===== src/rtl/conv_layer_ctrl.sv =====
`default_nettype none
// ============================================================================
// Module   : conv_layer_ctrl
// Purpose  : Control sequencer for one CNN convolution layer. For each output
//            channel it loads the kernel into the weight buffer, then walks all
//            output pixels. Every pixel issues one feature-map/weight read per
//            kernel tap, drives MAC enables aligned to the returning read data
//            and hands the accumulated pixel to the writer over valid/ready.
// Ports    : clk                 rising-edge clock
//            rst                 asynchronous active-low reset
//            transmission_start  start pulse, honoured only while idle
//            w_in_valid/ready    weight loader handshake
//            w_wr_en/w_wr_addr   weight buffer write port
//            pix_rd_en/pix_addr  feature-map read port (data one cycle later)
//            w_rd_addr           weight buffer read address, paired with pix_rd_en
//            mac_clr/en/last     MAC controls aligned with the read data
//            out_valid/ready     output writer handshake, out_addr = pixel slot
//            busy                high whenever a layer is in progress
//            done                one-cycle pulse when the layer completes
// Revision : 1.0  initial release
// ============================================================================
module conv_layer_ctrl #(
    parameter int IMG_W  = 28,
    parameter int IMG_H  = 28,
    parameter int KSIZE  = 3,
    parameter int STRIDE = 1,
    parameter int IN_CH  = 1,
    parameter int OUT_CH = 4,
    parameter int ADDR_W = 16
) (
    input  logic              clk,
    input  logic              rst,
    input  logic              transmission_start,
    input  logic              w_in_valid,
    output logic              w_in_ready,
    output logic              w_wr_en,
    output logic [ADDR_W-1:0] w_wr_addr,
    output logic              pix_rd_en,
    output logic [ADDR_W-1:0] pix_addr,
    output logic [ADDR_W-1:0] w_rd_addr,
    output logic              mac_clr,
    output logic              mac_en,
    output logic              mac_last,
    output logic              out_valid,
    input  logic              out_ready,
    output logic [ADDR_W-1:0] out_addr,
    output logic              busy,
    output logic              done
);

    // ------------------------------------------------------------------
    // Derived geometry
    // ------------------------------------------------------------------
    localparam int OUT_W = (IMG_W - KSIZE) / STRIDE + 1;
    localparam int OUT_H = (IMG_H - KSIZE) / STRIDE + 1;
    localparam int NTAP  = KSIZE * KSIZE * IN_CH;

    // Counter widths; a single-value counter still needs one bit.
    localparam int K_W  = (KSIZE  > 1) ? $clog2(KSIZE)  : 1;
    localparam int IC_W = (IN_CH  > 1) ? $clog2(IN_CH)  : 1;
    localparam int OX_W = (OUT_W  > 1) ? $clog2(OUT_W)  : 1;
    localparam int OY_W = (OUT_H  > 1) ? $clog2(OUT_H)  : 1;
    localparam int OC_W = (OUT_CH > 1) ? $clog2(OUT_CH) : 1;
    localparam int WA_W = (NTAP   > 1) ? $clog2(NTAP)   : 1;

    // Terminal counts
    localparam logic [K_W-1:0]  K_LAST  = K_W'(KSIZE - 1);
    localparam logic [IC_W-1:0] IC_LAST = IC_W'(IN_CH - 1);
    localparam logic [OX_W-1:0] OX_LAST = OX_W'(OUT_W - 1);
    localparam logic [OY_W-1:0] OY_LAST = OY_W'(OUT_H - 1);
    localparam logic [OC_W-1:0] OC_LAST = OC_W'(OUT_CH - 1);
    localparam logic [WA_W-1:0] WA_LAST = WA_W'(NTAP - 1);

    // Address-arithmetic constants, pre-truncated to the address width
    localparam logic [ADDR_W-1:0] A_IMG_W   = ADDR_W'(IMG_W);
    localparam logic [ADDR_W-1:0] A_PLANE   = ADDR_W'(IMG_W * IMG_H);
    localparam logic [ADDR_W-1:0] A_STRIDE  = ADDR_W'(STRIDE);
    localparam logic [ADDR_W-1:0] A_KSIZE   = ADDR_W'(KSIZE);
    localparam logic [ADDR_W-1:0] A_OUT_W   = ADDR_W'(OUT_W);
    localparam logic [ADDR_W-1:0] A_OUT_PIX = ADDR_W'(OUT_W * OUT_H);

    // ------------------------------------------------------------------
    // State machine
    // ------------------------------------------------------------------
    typedef enum logic [2:0] {
        S_IDLE   = 3'd0,
        S_LOAD_W = 3'd1,
        S_CONV   = 3'd2,
        S_DRAIN  = 3'd3,
        S_OUTPUT = 3'd4,
        S_DONE   = 3'd5
    } state_t;

    state_t            state_q, state_d;
    logic [OC_W-1:0]   oc_q, oc_d;
    logic [OY_W-1:0]   oy_q, oy_d;
    logic [OX_W-1:0]   ox_q, ox_d;
    logic [IC_W-1:0]   ic_q, ic_d;
    logic [K_W-1:0]    ky_q, ky_d;
    logic [K_W-1:0]    kx_q, kx_d;
    logic [WA_W-1:0]   wa_q, wa_d;

    // One-cycle delay pipe so MAC controls line up with read data
    logic              rd_q, rd_d;
    logic              first_q, first_d;
    logic              last_q, last_d;

    logic              tap_first;
    logic              tap_last;
    logic              pix_last_col;
    logic              pix_last_row;

    always_ff @(posedge clk or negedge rst) begin
        if (!rst) begin
            state_q <= S_IDLE;
            oc_q    <= '0;
            oy_q    <= '0;
            ox_q    <= '0;
            ic_q    <= '0;
            ky_q    <= '0;
            kx_q    <= '0;
            wa_q    <= '0;
            rd_q    <= 1'b0;
            first_q <= 1'b0;
            last_q  <= 1'b0;
        end else begin
            state_q <= state_d;
            oc_q    <= oc_d;
            oy_q    <= oy_d;
            ox_q    <= ox_d;
            ic_q    <= ic_d;
            ky_q    <= ky_d;
            kx_q    <= kx_d;
            wa_q    <= wa_d;
            rd_q    <= rd_d;
            first_q <= first_d;
            last_q  <= last_d;
        end
    end

    always_comb begin
        state_d      = state_q;
        oc_d         = oc_q;
        oy_d         = oy_q;
        ox_d         = ox_q;
        ic_d         = ic_q;
        ky_d         = ky_q;
        kx_d         = kx_q;
        wa_d         = wa_q;
        w_in_ready   = 1'b0;
        w_wr_en      = 1'b0;
        pix_rd_en    = 1'b0;
        out_valid    = 1'b0;
        done         = 1'b0;

        tap_first    = (kx_q == '0) && (ky_q == '0) && (ic_q == '0);
        tap_last     = (kx_q == K_LAST) && (ky_q == K_LAST) && (ic_q == IC_LAST);
        pix_last_col = (ox_q == OX_LAST);
        pix_last_row = (oy_q == OY_LAST);

        case (state_q)
            S_IDLE: begin
                if (transmission_start) begin
                    state_d = S_LOAD_W;
                    oc_d    = '0;
                    oy_d    = '0;
                    ox_d    = '0;
                    ic_d    = '0;
                    ky_d    = '0;
                    kx_d    = '0;
                    wa_d    = '0;
                end
            end

            S_LOAD_W: begin
                w_in_ready = 1'b1;
                w_wr_en    = w_in_valid;
                if (w_in_valid) begin
                    if (wa_q == WA_LAST) begin
                        // Kernel complete: rewind the write pointer for the
                        // next channel and start at the first window.
                        wa_d    = '0;
                        oy_d    = '0;
                        ox_d    = '0;
                        ic_d    = '0;
                        ky_d    = '0;
                        kx_d    = '0;
                        state_d = S_CONV;
                    end else begin
                        wa_d = wa_q + WA_W'(1);
                    end
                end
            end

            S_CONV: begin
                pix_rd_en = 1'b1;
                // Tap order: kx fastest, then ky, then ic. All three wrap to
                // zero together on the final tap, ready for the next window.
                if (kx_q != K_LAST) begin
                    kx_d = kx_q + K_W'(1);
                end else begin
                    kx_d = '0;
                    if (ky_q != K_LAST) begin
                        ky_d = ky_q + K_W'(1);
                    end else begin
                        ky_d = '0;
                        ic_d = (ic_q == IC_LAST) ? '0 : ic_q + IC_W'(1);
                    end
                end
                if (tap_last) begin
                    state_d = S_DRAIN;
                end
            end

            S_DRAIN: begin
                // Last tap's data is at the MAC this cycle.
                state_d = S_OUTPUT;
            end

            S_OUTPUT: begin
                out_valid = 1'b1;
                if (out_ready) begin
                    if (pix_last_col) begin
                        ox_d = '0;
                        oy_d = pix_last_row ? '0 : oy_q + OY_W'(1);
                    end else begin
                        ox_d = ox_q + OX_W'(1);
                    end

                    if (pix_last_col && pix_last_row) begin
                        if (oc_q == OC_LAST) begin
                            state_d = S_DONE;
                        end else begin
                            oc_d    = oc_q + OC_W'(1);
                            wa_d    = '0;
                            state_d = S_LOAD_W;
                        end
                    end else begin
                        state_d = S_CONV;
                    end
                end
            end

            S_DONE: begin
                done    = 1'b1;
                oc_d    = '0;
                state_d = S_IDLE;
            end

            default: begin
                state_d = S_IDLE;
            end
        endcase

        rd_d    = pix_rd_en;
        first_d = pix_rd_en & tap_first;
        last_d  = pix_rd_en & tap_last;
    end

    // ------------------------------------------------------------------
    // Outputs
    // ------------------------------------------------------------------
    assign busy     = (state_q != S_IDLE);
    assign mac_en   = rd_q;
    assign mac_clr  = first_q;
    assign mac_last = last_q;

    assign w_wr_addr = ADDR_W'(wa_q);

    assign pix_addr  = A_PLANE * ADDR_W'(ic_q)
                     + (ADDR_W'(oy_q) * A_STRIDE + ADDR_W'(ky_q)) * A_IMG_W
                     + ADDR_W'(ox_q) * A_STRIDE + ADDR_W'(kx_q);

    assign w_rd_addr = (ADDR_W'(ic_q) * A_KSIZE + ADDR_W'(ky_q)) * A_KSIZE
                     + ADDR_W'(kx_q);

    assign out_addr  = A_OUT_PIX * ADDR_W'(oc_q)
                     + ADDR_W'(oy_q) * A_OUT_W + ADDR_W'(ox_q);

endmodule
`default_nettype wire


===== config.mk =====
export PLATFORM = asap7
export DESIGN_NAME = conv_layer_ctrl
export DESIGN_NICKNAME = d
export VERILOG_FILES = /design/src/rtl/conv_layer_ctrl.sv
export SDC_FILE = /design/constraint.sdc
export NUM_CORES = 1
export LEC_CHECK = 0
export BUFFER_PORTS_ARGS = -buffer_cell BUFx2_ASAP7_75t_R
export CAP_MARGIN = 10
export CORE_MARGIN = 0.5
export CORE_UTILIZATION = 44
export CORNER = TC
export DETAILED_ROUTE_END_ITERATION = 12
export PLACE_DENSITY = 0.63
export SLEW_MARGIN = 0
export SYNTH_ARGS = -nofsm -noshare
export SYNTH_HDL_FRONTEND = slang
export SYNTH_SLANG_ARGS = --single-unit

===== constraint.sdc =====
# times in ps, capacitances in fF
create_clock -name clk -period 2040 [get_ports clk]
set_clock_uncertainty 15 [all_clocks]
set_input_delay 612 -clock clk [delete_from_list [all_inputs] [get_ports clk]]
set_output_delay 612 -clock clk [all_outputs]
set_load 1 [all_outputs]

==> results of run 1 <==
flip-flops by register name, indices dropped and copies added (netlist names), 2 cells and up:
signal	cells
ox_q	5
oy_q	5
wa_q	4
state_q	3
kx_q	2
ky_q	2
oc_q	2
Yosys cell counts (all sizes together):
library cell / n / area, µm²
AND2: 19 / 1.72
AND3: 15 / 1.31
AND4: 9 / 0.919
AND5: 3 / 0.350
AO21: 34 / 2.97
AO211: 1 / 0.233
AO22: 1 / 0.131
AO221: 3 / 0.437
AO31: 1 / 0.233
AO32: 5 / 0.583
AOI21: 8 / 0.933
AOI211: 2 / 0.350
AOI22: 1 / 0.146
AOI221: 2 / 0.408
BUF: 58 / 4.75
DFFASRHQN: 26 / 9.86
FA: 16 / 3.27
INV: 55 / 2.58
MAJ: 3 / 0.394
NAND2: 23 / 2.01
NAND3: 2 / 0.452
NOR2: 22 / 1.92
OA21: 14 / 1.43
OA211: 9 / 1.05
OA22: 3 / 0.437
OA31: 1 / 0.219
OAI21: 14 / 1.63
OR2: 9 / 0.787
OR3: 18 / 1.59
OR4: 10 / 1.02
OR5: 1 / 0.117
TIEHI: 1 / 0.0437
TIELO: 1 / 0.0437
XNOR2: 27 / 4.37
XOR2: 14 / 2.25
layout by cell type (no fill, tap or decap), drive strengths merged, types with 15 or more instances in the layout:
master / synthesis / final
INV: 55 / 55
TIELO: 1 / 34
TIEHI: 1 / 26
BUF: 58 / 47
AND3: 15 / 15
NOR2: 22 / 22
AO21: 34 / 34
FA: 16 / 16
NAND2: 23 / 23
AND2: 19 / 19
XNOR2: 27 / 27
OR3: 18 / 18
DFFASRHQN: 26 / 26
cells by family after synthesis:
logic type               Yosys count
AO/OA/AOI/OAI                     99
XOR/XNOR                          41
AND/OR/NAND/NOR                  131
buffers and inverters            113
other                              2
flip-flops                        26
adder cells (fa/ha/maj)           19
through the flow:
stage	instances	util	instance area [µm²]	setup slack, ps	hold WS, ps
after global routing	556	0.485	54.6	573	61.8
after CTS	556	0.485	54.6	602	59.6
after global placement	552	0.481	54.2	681	60.7
after floorplan	489	-	53.5	759	57.3
after detailed placement	552	0.481	54.2	668	60.7
final	556	0.485	54.6	609	59.9
power groups by stage:
stage               sequential (mW)  clock [mW]  combinational (mW)
floorplan                    0.0239           0               0.103
global placement             0.0339           0               0.109
detailed placement           0.0341           0               0.109
CTS                          0.0337     0.00919               0.110
global route                 0.0345     0.00959               0.115
finish                       0.0337     0.00899               0.109
worst max-delay path: stages, from the launching register on:
cell	delay, ps
DFFASRHQNx1	132
OR2x2	47
FAx1	63
INVx1	40
NAND2x1	34
AND2x2	44
FAx1	45
INVx1	24
MAJx2	31
AO32x1	34
FAx1	79
INVx1	20
NAND2x1	26
OR2x2	33
AO221x1	27
OA211x2	37
NOR2x1	12
BUFx2	19
area by class of cell:
cell class	count	area, µm²
Sequential cell	26	9.86
Clock buffer	4	0.481
Multi-Input combinational cell	290	33.7
Tie cell	60	2.62
Timing Repair Buffer	43	3.13
Fill cell	646	58.0
Inverter	55	2.58
Tap cell	78	2.27
path summary, 6_finish.rpt:
kind	from	to	slack [ps]	cells past startpoint
hold reg to reg	kx_q[1]	mac_clr	60	1
setup reg to reg	oy_q[2]	oc_q[0]	1631	7
min in group asynchronous	rst	wa_q[1]	556	1
max in group asynchronous	rst	oy_q[2]	1426	1
hold / removal	kx_q[1]	mac_clr	60	1
setup / recovery	oy_q[0]	pix_addr[8]	609	17
per-layer routing:
metal | track usage | share of wire
M2 | 0.186 | 0.38
M3 | 0.168 | 0.52
M4 | 0.00937 | 0.057
M5 | 0.0184 | 0.036
M6 | 0 | 0
M7 | 0 | 0
==> results.json, run 1 <==
{
  "layout-drive-gt1-share": 0.316,
  "p_sw_frac": 0.476,
  "diodes": 0,
  "slew_viol_final": 0,
  "nets": 500,
  "setup-violations-final": 0,
  "ys_types": 44,
  "hold_class": "reg -> reg",
  "routed_via_density": 6.62,
  "drt_first_pass_iters": 4,
  "p_sw_mw": 0.0722,
  "grt_max_degree": 27,
  "synth-adder-area-share": 0.0718,
  "drc": 0,
  "clock_latency_ps": 55,
  "synth_comb_area_leader": "simple AND/OR/NAND/NOR gates",
  "power.internal_mw": 0.0794,
  "rsz0062_at_grt": "no",
  "synth_warnings": 1,
  "outcome": "complete, no violations",
  "peakVddDrop_mv": 0.691,
  "detail_route.wl_per_cell_um": 1.63,
  "required_ps": 1413,
  "synthCells": 431,
  "slew_headroom": 0.429,
  "cts_tree": "done",
  "tightest_slew_ps": 183,
  "cts_resized": 0,
  "drv_cap": 0,
  "combPwrFrac": 0.719,
  "dieArea_um2": 138,
  "synthXorXnorAreaFrac": 0.130,
  "synth_area_um2": 51.0,
  "drtAntennaViolNets": 0,
  "initial_core_util": 0.453,
  "startpoint_type": "flop",
  "io_pins": 78,
  "areaGrowthSynthToFinish_pct": 7.21,
  "m4_length_um": 52,
  "gp_congestion": 0.518,
  "crit_type": "reg -> out",
  "yosysSeqAreaShare": 0.193,
  "grt_pass1_wl_mm": 1.48,
  "row_count": 39,
  "grt_pass1_vias": 3395,
  "drt_iter0_drc": 93,
  "endpoint_kind": "output pin",
  "path_clk_slew_ps": 27,
  "crit_arrival_ps": 804,
  "vias": 3678,
  "synth_simple_gate_area_frac": 0.239,
  "cts_max_path_buffers": 2,
  "wl_um": 907,
  "cts_buffers": 3,
  "power_mw": 0.152,
  "coreArea_um2": 113,
  "clkSinkCount": 26,
  "pwr-share-clk": 0.059,
  "dp.final_hpwl_um": 725,
  "setup-tns-final_ps": 0,
  "power_density_nw_per_um2": 2780,
  "p_leak_nw": 45.6,
  "hold_viol": 0,
  "cts_setup_buffers": 0,
  "ys_ff_latch": 26,
  "die_w_um": 11.8,
  "grt_overflow": 0,
  "avgSynthCellArea_um2": 0.118,
  "wl_m2_um": 346,
  "ctsHtreeMaxLevel": 1,
  "grt_usage": 0.0788,
  "portBuffers": 43,
  "die_h_um": 11.8,
  "dr_wl_m3_um": 474,
  "postCtsHoldBufs": 0,
  "fmax_mhz": 699,
  "worstPathMaxFanout": 23,
  "cts_root_buffer": "BUFx4",
  "fin_crit_sh": 0.701,
  "post-route-min-period_ps": 1431,
  "synth_compound_area_frac": 0.220,
  "power.share.sequential": 0.222
}
(Power assumes the default switching activity.)
==> run 2, diff against run 1 <==
==> constraint.sdc (replaced) <==
# times in ps, capacitances in fF
create_clock -name clk -period 1500 [get_ports clk]
set_clock_uncertainty 15 [all_clocks]
set_input_delay 450 -clock clk [delete_from_list [all_inputs] [get_ports clk]]
set_output_delay 450 -clock clk [all_outputs]
set_load 1 [all_outputs]
==> run 2 against run 1 <==
Setup slack worse by 390 ps. Non-clock buffer count stayed put. Sequential power is 36% higher. Final cell count stayed put. Power is 36% higher. Cell area stayed put. Global-route usage hardly changed. Critical path depth stayed put.
==> results.json, run 2 (same netlist as run 1, synthesis figures left out) <==
{
  "outcome": "complete, no violations",
  "hold_class": "reg -> reg",
  "gp_congestion": 0.513,
  "reg2reg_depth": 7,
  "setup-tns-final_ps": 0,
  "cts_root_buffer": "BUFx4",
  "cts_buffers": 3,
  "fmax_mhz": 782,
  "startpoint_type": "flop",
  "areaGrowthSynthToFinish_pct": 7.21,
  "timing.rr.start": "oy_q[2]",
  "dp.final_hpwl_um": 712,
  "tightest_slew_ps": 180,
  "grt_usage": 0.0790,
  "wl_um": 894,
  "crit_slowest_cell": "DFFASRHQNx1",
  "slew_headroom": 0.436,
  "stdcell_count": 556,
  "fin_crit_sh": 0.853,
  "drv_cap": 0,
  "post-route-min-period_ps": 1279,
  "worstPathCellList": "OR2x2, FAx1, INVx1, NAND2x1, AND2x2, FAx1, INVx1, MAJx2, AO32x1, FAx1, INVx1, NAND2x1, OR2x2, AO221x1, OA211x2, NOR2x1, BUFx2",
  "drc": 0,
  "combPwrFrac": 0.719,
  "r2r_end": "oc_q[0]",
  "cts_resized": 0,
  "slew_viol_final": 0,
  "rrSetupSlack_ps": 1092,
  "diodes": 0,
  "row_count": 39,
  "power.internal_mw": 0.108,
  "drt_iter0_drc": 103,
  "path_clk_slew_ps": 28,
  "p_leak_nw": 45.6,
  "die_w_um": 11.8,
  "cts_max_path_buffers": 2,
  "cts_setup_buffers": 0,
  "portBuffers": 43,
  "coreArea_um2": 113,
  "rsz0062_at_grt": "no",
  "holdPathStages": 1,
  "postCtsHoldBufs": 0,
  "ctsHtreeMaxLevel": 1,
  "p_sw_mw": 0.0979,
  "power_density_nw_per_um2": 3770,
  "die_h_um": 11.8,
  "reg_top3": "ox_q: 5 flops, oy_q: 5 flops, wa_q: 4 flops",
  "max_stage_delay_ps": 134,
  "routed_via_density": 6.62,
  "dieArea_um2": 138,
  "final_common_cell": "INVx1",
  "peakVddDrop_mv": 0.976,
  "nets": 500,
  "detail_route.wl_per_cell_um": 1.61,
  "grt_max_degree": 27,
  "worstPathBufferInverterCount": 4,
  "path_delay_family": "adder cells",
  "clkSinkCount": 26,
  "initial_core_util": 0.453,
  "clock_latency_ps": 55,
  "required_ps": 1035,
  "dpl.cell_count": 552,
  "p_sw_frac": 0.475,
  "grt_pass1_wl_mm": 1.48,
  "endpoint_kind": "output pin",
  "whs_ps": 59.5,
  "setup-violations-final": 0,
  "grt_overflow": 0,
  "vias": 3681,
  "drt_first_pass_iters": 3,
  "grt_pass1_vias": 3375,
  "cts_tree": "done",
  "drtAntennaViolNets": 0,
  "pwr-share-clk": 0.059,
  "layout-drive-gt1-share": 0.316,
  "crit_type": "reg -> out",
  "power.share.sequential": 0.222,
  "final_cell_mix": "INVx1 (51), BUFx2 (43), AO21x1 (34), TIELOx1 (34)",
  "io_pins": 78,
  "crit_arrival_ps": 814,
  "worstPathMaxFanout": 23,
  "hold_viol": 0,
  "min_to": "mac_clr",
  "hp-start": "kx_q[1]"
}
==> run 2: metal layers <==
metal / track usage / vias to the layer above / routed length [µm]
M7: 0 / - / 0
M6: 0 / 0 / 0
M5: 0.0151 / 0 / 28
M4: 0.00996 / 53 / 52
M3: 0.167 / 187 / 462
M2: 0.190 / 2041 / 350
M1: - / 1400 / -
==> run 2: per-stage QoR <==
stage | utilization | area [µm²] | power, mW | setup WS, ps
6_report | 0.485 | 54.6 | 0.206 | 221
5_1_grt | 0.485 | 54.6 | 0.216 | 193
4_1_cts | 0.485 | 54.6 | 0.207 | 224
3_5_place_dp | 0.481 | 54.2 | 0.195 | 291
3_3_place_gp | 0.481 | 54.2 | 0.194 | 303
2_1_floorplan | - | 53.5 | 0.173 | 381
==> run 2: worst max-delay path by stage <==
| stage | start | to | slack (ps) | cells after the start |
|---|---|---|---|---|
| 5_1_grt | oy_q[0] | pix_addr[8] | 193 | 17 |
| 6_report | oy_q[0] | pix_addr[8] | 221 | 17 |
| 3_5_place_dp | oy_q[0] | pix_addr[8] | 291 | 17 |
| 2_1_floorplan | oy_q[0] | pix_addr[8] | 381 | 19 |
| 4_1_cts | oy_q[0] | pix_addr[8] | 224 | 17 |
| 3_3_place_gp | oy_q[0] | pix_addr[8] | 303 | 17 |
==> run 2: worst register-to-register path, stage delays in order (launching register included) <==
cell,delay [ps]
DFFASRHQNx1,128
NAND2x1,55
OR4x1,54
OR4x1,44
AOI21x1,18
AND2x2,30
AND4x1,31
AO21x1,17
==> run 2: layout make-up <==
class	count	area (µm²)
Clock buffer	4	0.481
Fill cell	662	58.0
Inverter	55	2.58
Multi-Input combinational cell	290	33.7
Sequential cell	26	9.86
Tap cell	78	2.27
Tie cell	60	2.62
Timing Repair Buffer	43	3.13
==> run 2: power groups by stage <==
stage | logic (mW) | clock network [mW] | registers [mW]
global route | 0.156 | 0.0130 | 0.0469
CTS | 0.149 | 0.0124 | 0.0457
global placement | 0.148 | 0 | 0.0460
floorplan | 0.140 | 0 | 0.0324
detailed placement | 0.149 | 0 | 0.0463
finish | 0.148 | 0.0122 | 0.0457
==> run 3, diff against run 2 <==
--- a/config.mk
+++ b/config.mk
@@ -10,6 +10,7 @@
 export CORE_MARGIN = 0.5
 export CORE_UTILIZATION = 44
 export CORNER = TC
+export CTS_CLUSTER_DIAMETER = 15
 export DETAILED_ROUTE_END_ITERATION = 12
 export PLACE_DENSITY = 0.63
 export SLEW_MARGIN = 0
==> constraint.sdc (replaced) <==
# times in ps, capacitances in fF
create_clock -name clk -period 1460 [get_ports clk]
set_clock_uncertainty 15 [all_clocks]
set_input_delay 438 -clock clk [delete_from_list [all_inputs] [get_ports clk]]
set_output_delay 438 -clock clk [all_outputs]
set_load 1 [all_outputs]
==> run 3 against run 2 <==
Combinational power increased by 3%. Power grew 2.8%. Critical path depth is the same. Count of clock-buffer cells in the layout stayed put. Final cell count unchanged. Critical endpoint unchanged. Die area unchanged. Via count decreased by 0.24%. Worst hold slack better by 0.058 ps. Sequential cell count did not move. Register-to-register slack worse by 41 ps. First-iteration DRC count shrank 39%. Cell area unchanged.
==> results.json, run 3 (same netlist as run 1, synthesis figures left out) <==
{
  "routed_via_density": 6.60,
  "detail_route.wl_per_cell_um": 1.60,
  "finish.utilization": 0.485,
  "areaGrowthSynthToFinish_pct": 7.21,
  "p_leak_nw": 45.6,
  "fin_crit_sh": 0.865,
  "clock_latency_ps": 54,
  "setup_slack_ps": 196,
  "grt_pass1_wl_mm": 1.48,
  "path_clk_slew_ps": 27,
  "worstPathCellList": "OR2x2, FAx1, INVx1, NAND2x1, AND2x2, FAx1, INVx1, MAJx2, AO32x1, FAx1, INVx1, NAND2x1, OR2x2, AO221x1, OA211x2, NOR2x1, BUFx2",
  "grt_pass1_vias": 3323,
  "cts_tree": "done",
  "crit_slowest_cell": "DFFASRHQNx1",
  "reg2reg_depth": 7,
  "outcome": "complete, no violations",
  "endpoint_kind": "output pin",
  "initial_core_util": 0.453,
  "stdcell_count": 556,
  "cts_resized": 0,
  "vias": 3672,
  "drt_first_pass_iters": 4,
  "startpoint_type": "flop",
  "seq_area_um2": 9.86,
  "row_count": 39,
  "whs_ps": 59.5,
  "die_h_um": 11.8,
  "max_stage_delay_ps": 134,
  "final_cell_mix": "INVx1 (51), BUFx2 (43), AO21x1 (34), TIELOx1 (34)",
  "required_ps": 1007,
  "slew_headroom": 0.434,
  "final_common_cell": "INVx1",
  "fmax_mhz": 791,
  "place_ws_ps": 260,
  "grt_max_degree": 27,
  "postCtsHoldBufs": 0,
  "crit_arrival_ps": 811,
  "post-route-min-period_ps": 1264,
  "fin_area_um2": 54.6,
  "reg_top3": "ox_q: 5 flops, oy_q: 5 flops, wa_q: 4 flops",
  "hold_viol": 0,
  "drv_cap": 0,
  "ctsHtreeMaxLevel": 1,
  "die_w_um": 11.8,
  "io_pins": 78,
  "diodes": 0,
  "power_mw": 0.212,
  "holdPathStages": 1,
  "rsz0062_at_grt": "no",
  "grt_overflow": 0,
  "multi_input_area_um2": 33.7,
  "dpl.cell_count": 552,
  "worstPathMaxFanout": 23,
  "dieArea_um2": 138,
  "cts_root_buffer": "BUFx4",
  "wl_um": 891,
  "crit_type": "reg -> out",
  "clkSinkCount": 26,
  "setup-tns-final_ps": 0,
  "coreArea_um2": 113,
  "peakVddDrop_mv": 0.952,
  "cts_max_path_buffers": 2,
  "cts_setup_buffers": 0,
  "dp.final_hpwl_um": 712,
  "setup-violations-final": 0,
  "drtAntennaViolNets": 0,
  "cts_buffers": 3,
  "gp_congestion": 0.513,
  "drc": 0,
  "tightest_slew_ps": 181,
  "place_area_um2": 54.2,
  "hold_class": "reg -> reg",
  "layout-drive-gt1-share": 0.316,
  "grt_usage": 0.0791,
  "slew_viol_final": 0,
  "portBuffers": 43,
  "fillerInstances": 620,
  "nets": 500,
  "drt_iter0_drc": 63,
  "power_density_nw_per_um2": 3870
}
run 3: cell counts in the layout (fill, tap and decap cells not counted):
Identical to the previous run, type by type.
run 3: area by class of cell:
type                       instances  area share
multi-input combinational        290       0.616
tie                               60      0.0480
timing repair buffer              43      0.0574
sequential                        26       0.180
tap                               78      0.0416
clock buffer                       4     0.00881
inverter                          55      0.0472
run 3: worst paths after layout:
check / slack (ps) / startpoint / endpoint
worst max-delay path: 196 / oy_q[0] / pix_addr[8]
worst min register to register: 60 / kx_q[1] / mac_clr
worst min-delay path: 60 / kx_q[1] / mac_clr
min in group asynchronous: 381 / rst / wa_q[1]
worst max register to register: 1051 / oy_q[2] / oc_q[0]
max in group asynchronous: 1022 / rst / oy_q[4]
run 3: critical path: cells and delay by family, from the launching register on:
| family | cells | cell delay, ps |
|---|---|---|
| flops | 1 | 134 |
| fa+ha+maj | 4 | 221 |
| simple gates | 6 | 196 |
| buf+inv | 4 | 104 |
| compound gates | 3 | 98 |
run 3: power breakdown:
part           leakage, nW  switching, mW  internal [mW]
clock network        0.597        0.00635        0.00604
registers             3.93         0.0205         0.0264
logic                 41.1         0.0738         0.0785
total                 45.6          0.101          0.111
run 3: metal layers:
layer  vias to the layer above  routed length (µm)  track usage
M1                        1400                   -            -
M3                         207                 452        0.165
M5                           0                  32       0.0160
M4                          60                  62       0.0102
M6                           0                   0            0
M7                           -                   0            0
M2                        2005                 345        0.193
